<file path="src/rtl/mmu_rx_rcmd_dispatch.sv">
// MMU RX read-command dispatcher: spreads one read-command stream over DDR_NUM AXI4 AR channels
// by address hash or round-robin, with per-channel outstanding-burst credits and read-data timeouts.
module mmu_rx_rcmd_dispatch #(
  parameter int DDR_NUM     = 4,
  parameter int MAX_OUTS    = 8,
  parameter int ID_WTH      = 4,
  parameter int CHN_SEL_LSB = 34
) (
  input  logic                        clk_sys,
  input  logic                        rst_n,
  input  logic                        cmd_valid,
  output logic                        cmd_ready,
  input  logic [63:0]                 cmd_addr,
  input  logic [7:0]                  cmd_len,
  input  logic [ID_WTH-1:0]           cmd_id,
  output logic [ID_WTH*DDR_NUM-1:0]   axi4m_ddr_arid,
  output logic [64*DDR_NUM-1:0]       axi4m_ddr_araddr,
  output logic [8*DDR_NUM-1:0]        axi4m_ddr_arlen,
  output logic [3*DDR_NUM-1:0]        axi4m_ddr_arsize,
  output logic [DDR_NUM-1:0]          axi4m_ddr_arvalid,
  input  logic [DDR_NUM-1:0]          axi4m_ddr_arready,
  input  logic [DDR_NUM-1:0]          rlast_done,
  input  logic                        cfg_en,
  input  logic                        cfg_mode,
  input  logic [7:0]                  reg_timer_1us_cfg,
  input  logic [15:0]                 reg_tmout_us_cfg,
  input  logic                        cnt_reg_clr,
  output logic [4*DDR_NUM-1:0]        outs_cnt,
  output logic [DDR_NUM-1:0]          tmout_err,
  output logic [DDR_NUM-1:0]          undf_err
);

  localparam int SEL_W = (DDR_NUM > 1) ? $clog2(DDR_NUM) : 1;

  logic                active_q;
  logic [DDR_NUM-1:0]  hold_vld;
  logic [63:0]         hold_addr [DDR_NUM];
  logic [7:0]          hold_len  [DDR_NUM];
  logic [ID_WTH-1:0]   hold_id   [DDR_NUM];
  logic [3:0]          cnt_q     [DDR_NUM];
  logic [15:0]         us_cnt    [DDR_NUM];
  logic [7:0]          tick_cnt;
  logic                tick;
  logic [SEL_W-1:0]    rr_ptr;
  logic [SEL_W-1:0]    hash_tgt;
  logic [SEL_W-1:0]    rr_tgt;
  logic [SEL_W-1:0]    scan_idx;
  logic [SEL_W-1:0]    tgt;
  logic                rr_found;
  logic                accept;
  logic [DDR_NUM-1:0]  avail;
  logic [DDR_NUM-1:0]  ar_hs;

  // A channel can take a command only with an empty holding register and a free credit.
  always_comb begin
    avail = '0;
    for (int c = 0; c < DDR_NUM; c++) begin
      avail[c] = !hold_vld[c] && (cnt_q[c] < 4'(MAX_OUTS));
    end
  end

  always_comb begin
    rr_found = 1'b0;
    rr_tgt   = '0;
    scan_idx = '0;
    for (int i = 0; i < DDR_NUM; i++) begin
      scan_idx = SEL_W'((int'(rr_ptr) + i) % DDR_NUM);
      if (!rr_found && avail[scan_idx]) begin
        rr_found = 1'b1;
        rr_tgt   = scan_idx;
      end
    end
  end

  assign hash_tgt  = (DDR_NUM == 1) ? '0 : SEL_W'(int'(cmd_addr[CHN_SEL_LSB +: SEL_W]) % DDR_NUM);
  assign tgt       = cfg_mode ? rr_tgt : hash_tgt;
  assign cmd_ready = active_q & cfg_en & (cfg_mode ? rr_found : avail[hash_tgt]);
  assign accept    = cmd_valid & cmd_ready;
  assign ar_hs     = hold_vld & axi4m_ddr_arready;
  assign tick      = (tick_cnt == reg_timer_1us_cfg);
  assign axi4m_ddr_arvalid = hold_vld;

  always_comb begin
    axi4m_ddr_arid   = '0;
    axi4m_ddr_araddr = '0;
    axi4m_ddr_arlen  = '0;
    axi4m_ddr_arsize = '0;
    outs_cnt         = '0;
    for (int c = 0; c < DDR_NUM; c++) begin
      axi4m_ddr_arid[c*ID_WTH +: ID_WTH] = hold_id[c];
      axi4m_ddr_araddr[c*64 +: 64]       = hold_addr[c];
      axi4m_ddr_arlen[c*8 +: 8]          = hold_len[c];
      axi4m_ddr_arsize[c*3 +: 3]         = active_q ? 3'b110 : 3'b000;
      outs_cnt[c*4 +: 4]                 = cnt_q[c];
    end
  end

  always_ff @(posedge clk_sys or negedge rst_n) begin
    if (!rst_n) begin
      active_q  <= 1'b0;
      tick_cnt  <= '0;
      rr_ptr    <= '0;
      hold_vld  <= '0;
      tmout_err <= '0;
      undf_err  <= '0;
      for (int c = 0; c < DDR_NUM; c++) begin
        hold_addr[c] <= '0;
        hold_len[c]  <= '0;
        hold_id[c]   <= '0;
        cnt_q[c]     <= '0;
        us_cnt[c]    <= '0;
      end
    end else begin
      active_q <= 1'b1;
      tick_cnt <= tick ? 8'd0 : tick_cnt + 8'd1;
      if (accept && cfg_mode) begin
        rr_ptr <= (int'(tgt) == DDR_NUM - 1) ? '0 : tgt + 1'b1;
      end
      for (int c = 0; c < DDR_NUM; c++) begin
        if (ar_hs[c]) begin
          hold_vld[c] <= 1'b0;
        end
        if (accept && (tgt == SEL_W'(c))) begin
          hold_vld[c]  <= 1'b1;
          hold_addr[c] <= cmd_addr;
          hold_len[c]  <= cmd_len;
          hold_id[c]   <= cmd_id;
        end
        if (ar_hs[c] && !rlast_done[c]) begin
          cnt_q[c] <= cnt_q[c] + 4'd1;
        end else if (!ar_hs[c] && rlast_done[c] && (cnt_q[c] != 4'd0)) begin
          cnt_q[c] <= cnt_q[c] - 4'd1;
        end
        // The us counter saturates rather than wrapping so a stuck channel cannot re-arm silently.
        if (rlast_done[c] || (cnt_q[c] == 4'd0)) begin
          us_cnt[c] <= '0;
        end else if (tick && (us_cnt[c] != 16'hFFFF)) begin
          us_cnt[c] <= us_cnt[c] + 16'd1;
        end
        if ((reg_tmout_us_cfg != 16'd0) && (us_cnt[c] == reg_tmout_us_cfg)) begin
          tmout_err[c] <= 1'b1;
        end else if (cnt_reg_clr) begin
          tmout_err[c] <= 1'b0;
        end
        if (rlast_done[c] && !ar_hs[c] && (cnt_q[c] == 4'd0)) begin
          undf_err[c] <= 1'b1;
        end else if (cnt_reg_clr) begin
          undf_err[c] <= 1'b0;
        end
      end
    end
  end

endmodule

</file>
<file path="config.mk">
export PLATFORM = asap7
export DESIGN_NAME = mmu_rx_rcmd_dispatch
export DESIGN_NICKNAME = d
export VERILOG_FILES = /design/src/rtl/mmu_rx_rcmd_dispatch.sv
export SDC_FILE = /design/constraint.sdc
export NUM_CORES = 1
export LEC_CHECK = 0
export BUFFER_PORTS_ARGS = -buffer_cell BUFx2_ASAP7_75t_R
export CORE_MARGIN = 2
export CORE_UTILIZATION = 43
export CORNER = BC
export CTS_CLUSTER_SIZE = 14
export DETAILED_ROUTE_END_ITERATION = 7
export PLACE_DENSITY = 0.66
export REMOVE_ABC_BUFFERS = 1
export SYNTH_ARGS = -nofsm -noshare
export SYNTH_HDL_FRONTEND = slang
export SYNTH_SLANG_ARGS = --single-unit
</file>
<file path="constraint.sdc">
# times in ps, capacitances in fF
create_clock -name clk_sys -period 300 [get_ports clk_sys]
set_input_delay 30 -clock clk_sys [delete_from_list [all_inputs] [get_ports clk_sys]]
set_output_delay 30 -clock clk_sys [all_outputs]
set_load 0.5 [all_outputs]
</file>
==> flow_summary.json, run 1 <==
{
  "status": "completed",
  "synthAdderAreaFrac_pct": 0.559,
  "post_layout_nonfiller_instances": 3255,
  "layout.nets": 3137,
  "portBuffers": 454,
  "multi_input_comb_area_um2": 109,
  "drt_pass1_iterations": 4,
  "min_path_type": "in -> reg",
  "wl_um": 8540,
  "numCtsBuffers": 35,
  "dpl.hpwl_um": 6290,
  "path_max_fanout": 29,
  "syn_area_um2": 292,
  "rsz0062_at_grt": "no",
  "regArea_um2": 154,
  "avgSynthCellArea_um2": 0.148,
  "vias_per_cell": 7.15,
  "startpoint_type": "flop",
  "crit_path_end_kind": "flop",
  "fin_crit_ps": 295,
  "synth-simple-area-share_pct": 17.3,
  "dp_cells": 3030,
  "htreeDepth": 2,
  "synth.yosys.seq_area_share_pct": 52.8,
  "clk_latency_ps": 71,
  "rows": 95,
  "die_area_um2": 904,
  "async_flop_share_pct": 100,
  "leakage_nw": 179,
  "holdWs_ps": 3.20,
  "vias": 23286,
  "cpMaxStageDelayCell": "DFFASRHQNx1",
  "die_height_um": 30.1,
  "cts-root-buf": "BUFx8",
  "clock-sinks": 407,
  "clkTransAtPathRegs_ps": 10,
  "overflow": 0,
  "synthFlopType": "DFFASRHQNx1",
  "drive_gt1_share_pct": 36.1,
  "syn_to_final_growth_pct": 26.9,
  "ant_nets": 0,
  "die_w_um": 30.1,
  "p_per_area_nw_per_um2": 23700,
  "drt-initial-drc-count": 597,
  "crit_top_cell": "BUFx6f",
  "pin_count": 459,
  "gp_congestion": 0.586,
  "synth_cells": 1974,
  "worst_pin_slew_ps": 177,
  "worstPathRequired_ps": 362,
  "slew-limit-headroom_pct": 44.5,
  "worstSetupPathType": "reg -> reg",
  "track_usage_pct": 10.9,
  "ys_ff_latch": 407,
  "grt_pass1_wl_um": 12500,
  "synth_comb_area_leader": "simple AND/OR/NAND/NOR gates",
  "r2r_slack_ps": 5,
  "maxCapViolCount": 0,
  "fp.coreArea_um2": 666,
  "setup_viol": 0,
  "synth_xor_xnor_area_share_pct": 5.49,
  "yosysWarnings": 1,
  "hold_viol": 0,
  "crit_path_cell_trace": "AO22x2, OR4x1, AND5x2, OA211x2, BUFx6f, BUFx6f, AND3x1, AO21x2",
  "grt_max_degree": 66,
  "arrival_ps": 357,
  "drc": 0,
  "start_util_pct": 43.9,
  "layout_commonest_cell": "BUFx2",
  "synth-compound-area-share_pct": 13.8,
  "cts_tree": "built",
  "final_cell_mix": "BUFx2 (639), TIEHIx1 (408), DFFASRHQNx1 (407), INVx1 (366), AND3x1 (341)",
  "crit_path_max_incr_delay_ps": 54,
  "fillers": 3392,
  "peakVddDrop_mv": 7.59,
  "worst_clock_skew_ps": 8.55,
  "min_period_over_period_pct": 98.2,
  "drv_slew": 0,
  "setup_tns_ps": 0,
  "synth_cell_types": 44,
  "fmaxAchievable_ghz": 3.40,
  "grt_pass1_vias": 20585,
  "num_antenna_cells": 0,
  "wl_per_cell_um": 2.62,
  "clockBufferDepth": 3
}
[through the flow]
stage / utilization (%) / worst slack [ps] / instance area, um2 / total power [mW]
5_1_grt: 55.7 / 2.28 / 371 / 9.07
6_report: 55.7 / 5.47 / 371 / 8.77
2_1_floorplan: - / -346 / 297 / 5.37
4_1_cts: 55.7 / 10.7 / 371 / 8.81
3_3_place_gp: 51.9 / 20.1 / 346 / 6.93
3_5_place_dp: 51.9 / 16.3 / 346 / 6.96
[layout make-up]
class                      instances  share of cell area [%]
sequential                       407                    41.6
multi-input combinational       1065                    29.3
timing repair buffer             728                    15.0
clock inverter                     3                   0.244
clock buffer                      36                    2.85
tap                              238                    1.87
tie                              412                    4.86
inverter                         366                    4.32
[timing repair]
action,in CTS,in global routing
endpoints found under the hold margin,359,0
setup endpoints to repair,0,5
hold buffers,185,0
resized for setup,0,0
setup buffers,0,1
[cell usage after synthesis (all sizes together) (21+ instances only)]
cell type	number	area (um2)
AO21	314	29.4
NAND2	47	4.34
OA21	21	2.14
DFFASRHQN	407	154
AND2	29	2.65
OR4	29	2.96
INV	366	16.0
XOR2	86	13.8
BUF	134	13.5
AND3	341	29.8
OR3	40	3.50
OAI21	34	3.97
[per-layer routing]
metal  global-route usage (%)  vias to the layer above  routed length, um
M5                       2.42                        0                333
M7                          0                        -                  0
M4                       3.95                      316               1290
M1                          -                     8056                  -
M6                          0                        0                  0
M2                       25.3                    12926               2860
M3                       21.9                     1988               4050
[final timing paths]
check / cells after the start / startpoint / to
worst max-delay path: 8 / axi4m_ddr_arvalid[1] / axi4m_ddr_arid[13]
worst min-delay path: 4 / cnt_reg_clr / tmout_err[1]
worst max register to register: 8 / axi4m_ddr_arvalid[1] / axi4m_ddr_arid[13]
worst min register to register: 1 / us_cnt[58] / us_cnt[58]
max in group asynchronous: 4 / rst_n / axi4m_ddr_araddr[38]
min in group asynchronous: 4 / rst_n / axi4m_ddr_araddr[142]
[worst max-delay path, delay by kind of cell (launching register included)]
kind	cells	cell delay, ps
compound gates	3	87
simple gates	3	82
flops	1	54
buf+inv	2	45
[flip-flops by register name (all words and copies together) (netlist names)]
name	flops
axi4m_ddr_arid	16
axi4m_ddr_arvalid	4
tmout_err	4
tick_cnt	8
undf_err	4
axi4m_ddr_arlen	32
us_cnt	64
axi4m_ddr_araddr	256
rr_ptr	2
active_q	1
outs_cnt	16
[cells by family (layout without fill, tap and decap cells)]
family	after synthesis	in the layout
and+or+nand+nor	551	551
buffers and inverters	500	1133
DFF	407	407
AOI/OAI and AO/OA	406	406
xor gates and xnor gates	100	100
adders and majority gates	8	8
other	2	412
[power breakdown]
part,internal (mW),total (mW),switching (mW)
combinational,1.86,3.70,1.83
clock,1.01,1.80,0.787
sequential,3.00,3.28,0.287
No activity file was read; power rests on OpenSTA's default activity.
==> run 2, diff against run 1 <==
--- a/config.mk
+++ b/config.mk
@@ -6,13 +6,17 @@
 export NUM_CORES = 1
 export LEC_CHECK = 0
 export BUFFER_PORTS_ARGS = -buffer_cell BUFx2_ASAP7_75t_R
+export CELL_PAD_IN_SITES_DETAIL_PLACEMENT = 1
+export CELL_PAD_IN_SITES_GLOBAL_PLACEMENT = 2
+export CORE_ASPECT_RATIO = 1.4
 export CORE_MARGIN = 2
-export CORE_UTILIZATION = 43
+export CORE_UTILIZATION = 37
 export CORNER = BC
 export CTS_CLUSTER_SIZE = 14
 export DETAILED_ROUTE_END_ITERATION = 7
-export PLACE_DENSITY = 0.66
+export PLACE_DENSITY_LB_ADDON = 0.1
 export REMOVE_ABC_BUFFERS = 1
+export SETUP_SLACK_MARGIN = 10.0
 export SYNTH_ARGS = -nofsm -noshare
 export SYNTH_HDL_FRONTEND = slang
 export SYNTH_SLANG_ARGS = --single-unit
==> flow_summary.json, run 2 (synthesis gave the netlist of run 1 again) <==
{
  "num_antenna_cells": 0,
  "layout_commonest_cell": "BUFx2",
  "grt_use_m4_pct": 3.91,
  "peakVddDrop_mv": 7.21,
  "htreeDepth": 2,
  "multi_input_comb_area_um2": 109,
  "power_mw": 8.85,
  "overflow": 0,
  "cts_tree": "built",
  "arrival_ps": 347,
  "ant_nets": 0,
  "min_period_over_period_pct": 95.0,
  "portBuffers": 454,
  "numCtsBuffers": 35,
  "largest_reg_flops": 256,
  "hold_path_depth": 4,
  "min_path_type": "in -> reg",
  "path_max_fanout": 36,
  "status": "completed",
  "drv_slew": 0,
  "leakage_nw": 189,
  "worstPathRequired_ps": 362,
  "rsz0062_at_grt": "yes",
  "hp-start": "rlast_done[3]",
  "layout.nets": 3188,
  "clock-sinks": 407,
  "hold_viol": 0,
  "track_usage_pct": 10.5,
  "reg2reg_depth": 10,
  "fp.coreArea_um2": 779,
  "clk_latency_ps": 73,
  "finalInstanceArea_um2": 377,
  "grt_pass1_vias": 21326,
  "rows": 122,
  "clockBufferDepth": 3,
  "drive_gt1_share_pct": 37.2,
  "grtUsagem3_pct": 22.6,
  "syn_to_final_growth_pct": 29.1,
  "drt-initial-drc-count": 508,
  "slew-limit-headroom_pct": 41.9,
  "fmaxAchievable_ghz": 3.51,
  "maxCapViolCount": 0,
  "pin_count": 459,
  "r2r_slack_ps": 15,
  "worst_pin_slew_ps": 186,
  "grt_pass1_wl_um": 13600,
  "place_area_um2": 347,
  "start_util_pct": 37.5,
  "grt_max_degree": 68,
  "worstSetupPathType": "reg -> reg",
  "fin_crit_ps": 285,
  "gr-max-usage-layer": "M3",
  "fillers": 5263,
  "die_height_um": 37.3,
  "gr-usage-m2_pct": 22.0,
  "wl_per_cell_um": 2.84,
  "dpl.hpwl_um": 6840,
  "regArea_um2": 154,
  "vias": 23081,
  "gp_congestion": 0.582,
  "final_cell_mix": "BUFx2 (648), TIEHIx1 (408), DFFASRHQNx1 (407), INVx1 (366), AND3x1 (341)",
  "vias_per_cell": 6.97,
  "r2r_end": "axi4m_ddr_araddr[47]",
  "cts-root-buf": "BUFx8",
  "crit_path_end_kind": "flop",
  "worst_clock_skew_ps": 7.46,
  "drc": 0,
  "die_w_um": 27.8,
  "setup_viol": 0,
  "holdPathEnd": "us_cnt[6]",
  "p_per_area_nw_per_um2": 23500,
  "die_area_um2": 1030,
  "clkTransAtPathRegs_ps": 11,
  "startpoint_type": "flop",
  "r2r-start": "outs_cnt[15]",
  "drt_pass1_iterations": 4,
  "wl_um": 9410,
  "fin_ws_ps": 15.0,
  "pre_cts_ws_ps": 11.6
}
## run 2: critical path, cell delays in order, from the launching register on
cell         delay [ps]
DFFASRHQNx1          54
BUFx3                20
NAND2x2               9
OR3x1                21
OA211x2              29
OA21x2               19
OA21x2               26
BUFx6f               21
BUFx12f              17
AND3x1               23
AO21x1               15
## run 2: worst max-delay path by stage
stage	start	end	slack, ps
floorplan	rr_ptr[1]	axi4m_ddr_araddr[100]	-346
global placement	outs_cnt[11]	axi4m_ddr_arlen[19]	13
detailed placement	outs_cnt[11]	axi4m_ddr_araddr[146]	12
CTS	outs_cnt[11]	axi4m_ddr_araddr[78]	10
global route	axi4m_ddr_arvalid[3]	axi4m_ddr_araddr[101]	6
finish	outs_cnt[15]	axi4m_ddr_araddr[47]	15
## run 2: metrics by stage
step	util [%]	hold slack, ps	TNS, ps	std cells
6_report	48.4	4.47	0	3311
5_1_grt	48.4	0.429	0	3311
3_3_place_gp	44.6	38.7	0	3042
2_1_floorplan	-	13.1	-97045	2250
4_1_cts	47.9	0.0461	0	3280
3_5_place_dp	44.6	38.6	0	3042
## run 2: report_power, final
part / total (mW) / switching [mW] / internal (mW)
logic: 3.79 / 1.86 / 1.92
registers: 3.29 / 0.292 / 3.00
clock network: 1.78 / 0.782 / 0.997
## run 2: layout make-up
type | instances | share of cell area [%]
clock buffer | 36 | 2.80
tie | 412 | 4.77
inverter | 366 | 4.24
timing repair buffer | 779 | 16.5
tap | 244 | 1.89
multi-input combinational | 1065 | 28.8
clock inverter | 2 | 0.124
sequential | 407 | 40.9
## run 2: layer usage
layer / vias to the layer above / part of all wire (%) / routed length [um]
M6: 0 / 0 / 0
M4: 311 / 10 / 975
M2: 13259 / 35 / 3290
M7: - / 0 / 0
M3: 1352 / 51 / 4780
M5: 2 / 3.9 / 366
M1: 8157 / - / -
## run 2: what timing repair did
action | 4_1_cts | 5_1_grt
hold endpoints to repair | 391 | 0
pin swaps | 1 | 34
setup buffers | 7 | 25
gates cloned | 0 | 6
gates resized for setup | 0 | 32
endpoints found under the setup margin | 104 | 243
hold buffers | 193 | 0
==> run 3, diff against run 2 <==
--- a/config.mk
+++ b/config.mk
@@ -15,8 +15,10 @@
 export CTS_CLUSTER_SIZE = 14
 export DETAILED_ROUTE_END_ITERATION = 7
 export PLACE_DENSITY_LB_ADDON = 0.1
+export RECOVER_POWER = 25
 export REMOVE_ABC_BUFFERS = 1
 export SETUP_SLACK_MARGIN = 10.0
+export SKIP_LAST_GASP = 1
 export SYNTH_ARGS = -nofsm -noshare
 export SYNTH_HDL_FRONTEND = slang
 export SYNTH_SLANG_ARGS = --single-unit
==> flow_summary.json, run 3 (synthesis gave the netlist of run 1 again) <==
{
  "status": "completed",
  "leakage_nw": 188,
  "wl_m3_um": 4800,
  "track_usage_pct": 10.5,
  "m2_length_um": 3280,
  "drt_pass1_iterations": 4,
  "clock-sinks": 407,
  "crit_path_max_incr_delay_ps": 43,
  "rsz0062_at_grt": "yes",
  "clkTransAtPathRegs_ps": 12,
  "maxCapViolCount": 0,
  "r2r-start": "us_cnt[34]",
  "drc": 0,
  "setup_viol": 0,
  "r2r_slack_ps": 15,
  "grt_pass1_wl_um": 13600,
  "drt-initial-drc-count": 535,
  "fp.coreArea_um2": 779,
  "grt_max_degree": 68,
  "reg2reg_depth": 7,
  "wl_m4_um": 986,
  "crit_path_end_kind": "flop",
  "crit_top_cell": "OR4x1",
  "min_period_over_period_pct": 95.1,
  "setup_tns_ps": 0,
  "min_path_type": "in -> reg",
  "path_delay_family": "simple AND/OR/NAND/NOR gates",
  "power_mw": 8.85,
  "worst_pin_slew_ps": 284,
  "hold_viol": 0,
  "path_max_fanout": 10,
  "layout_commonest_cell": "BUFx2",
  "final_cell_mix": "BUFx2 (660), TIEHIx1 (408), DFFASRHQNx1 (407), INVx1 (366), AND3x1 (341)",
  "fin_ws_ps": 14.7,
  "peakVddDrop_mv": 7.22,
  "crit_path_cell_trace": "OR4x1, OR4x1, OR5x1, OAI21x1, OR3x1, XOR2x2, AND2x2",
  "dpl.hpwl_um": 6840,
  "die_w_um": 27.8,
  "vias": 23149,
  "cpMaxStageDelayCell": "DFFASRHQNx1",
  "ant_nets": 0,
  "p_per_area_nw_per_um2": 23500,
  "vias_per_cell": 6.99,
  "finalInstanceArea_um2": 377,
  "drv_slew": 0,
  "fmaxAchievable_ghz": 3.51,
  "num_antenna_cells": 0,
  "startpoint_type": "flop",
  "cts-root-buf": "BUFx8",
  "cts_tree": "built",
  "path_depth": 7,
  "worstSetupPathType": "reg -> reg",
  "pin_count": 459,
  "slew-limit-headroom_pct": 11.2,
  "worst_clock_skew_ps": 7.49,
  "clk_latency_ps": 73,
  "grt_pass1_vias": 21326,
  "syn_to_final_growth_pct": 28.9,
  "r2r_end": "us_cnt[37]",
  "die_area_um2": 1030,
  "crit_path_start": "us_cnt[34]",
  "start_util_pct": 37.5,
  "crit_buf_inv": 0,
  "cp-endpoint": "us_cnt[37]",
  "htreeDepth": 2,
  "die_height_um": 37.3,
  "wl_per_cell_um": 2.85,
  "wl_um": 9430,
  "worstPathRequired_ps": 355,
  "gp_congestion": 0.582,
  "rows": 122,
  "clockBufferDepth": 3,
  "pre_cts_ws_ps": 11.6,
  "overflow": 0,
  "arrival_ps": 340,
  "numCtsBuffers": 35,
  "drive_gt1_share_pct": 37.2,
  "largest_reg_flops": 256,
  "fin_crit_ps": 285,
  "portBuffers": 454,
  "layout.nets": 3188,
  "place_area_um2": 347
}
==> run 3: cell types whose count changed in the layout (fill, tap and decap cells not counted) <==
cell / change
BUFx2: +12
BUFx8: -1
BUFx6f: -5
BUFx3: -6
==> run 3: worst min-delay path by stage <==
stage / from / endpoint / slack, ps / depth (start not counted)
3_3_place_gp: undf_err[0] / undf_err[0] / 39 / 1
3_5_place_dp: undf_err[0] / undf_err[0] / 39 / 1
6_report: rlast_done[3] / us_cnt[6] / 4 / 4
4_1_cts: cmd_addr[28] / axi4m_ddr_araddr[220] / 0.05 / 5
2_1_floorplan: rst_n / active_q / 13 / 0
5_1_grt: cmd_addr[9] / axi4m_ddr_araddr[201] / 0.4 / 4
==> run 3: layout make-up <==
type	instances	area (um2)
Clock inverter	2	0.467
Tap cell	244	7.12
Inverter	366	16.0
Timing Repair Buffer	779	61.8
Multi-Input combinational cell	1065	109
Clock buffer	36	10.6
Sequential cell	407	154
Tie cell	412	18.0
Fill cell	5270	402
==> run 3: timing repair <==
action	CTS	global route
setup endpoints to repair	104	243
setup buffers	7	25
cloned	0	6
pin swaps	1	34
hold buffers	193	0
endpoints found under the hold margin	391	0
gates resized for setup	0	32
==> run 3: metal layers <==
metal  share of wire [%]  global-route usage (%)  up-vias
M3                    51                    22.6     1386
M4                    10                    3.91      316
M2                    35                    22.0    13288
M5                   3.9                    2.53        2
M6                     0                       0        0
M1                     -                       -     8157
M7                     0                  0.0160        -
==> run 3: through the flow <==
step	hold slack [ps]	instances	util, %
global route	0.429	3311	48.4
detailed placement	38.6	3042	44.6
global placement	38.7	3042	44.6
floorplan	13.1	2250	-
finish	4.35	3311	48.4
CTS	0.0461	3280	47.9
==> run 3: power breakdown <==
group	leakage, nW	switching, mW	internal [mW]
combinational	132	1.86	1.92
sequential	44.6	0.292	3.00
clock	10.9	0.782	0.997
total	188	2.94	5.91
==> run 3: worst register-to-register path, delay by kind of cell, from the launching register on <==
family                    cells  stage delay (ps)
and+or+nand+nor               5              164
xor gates and xnor gates      1               27
DFF                           1               43
AOI/OAI and AO/OA             1               32
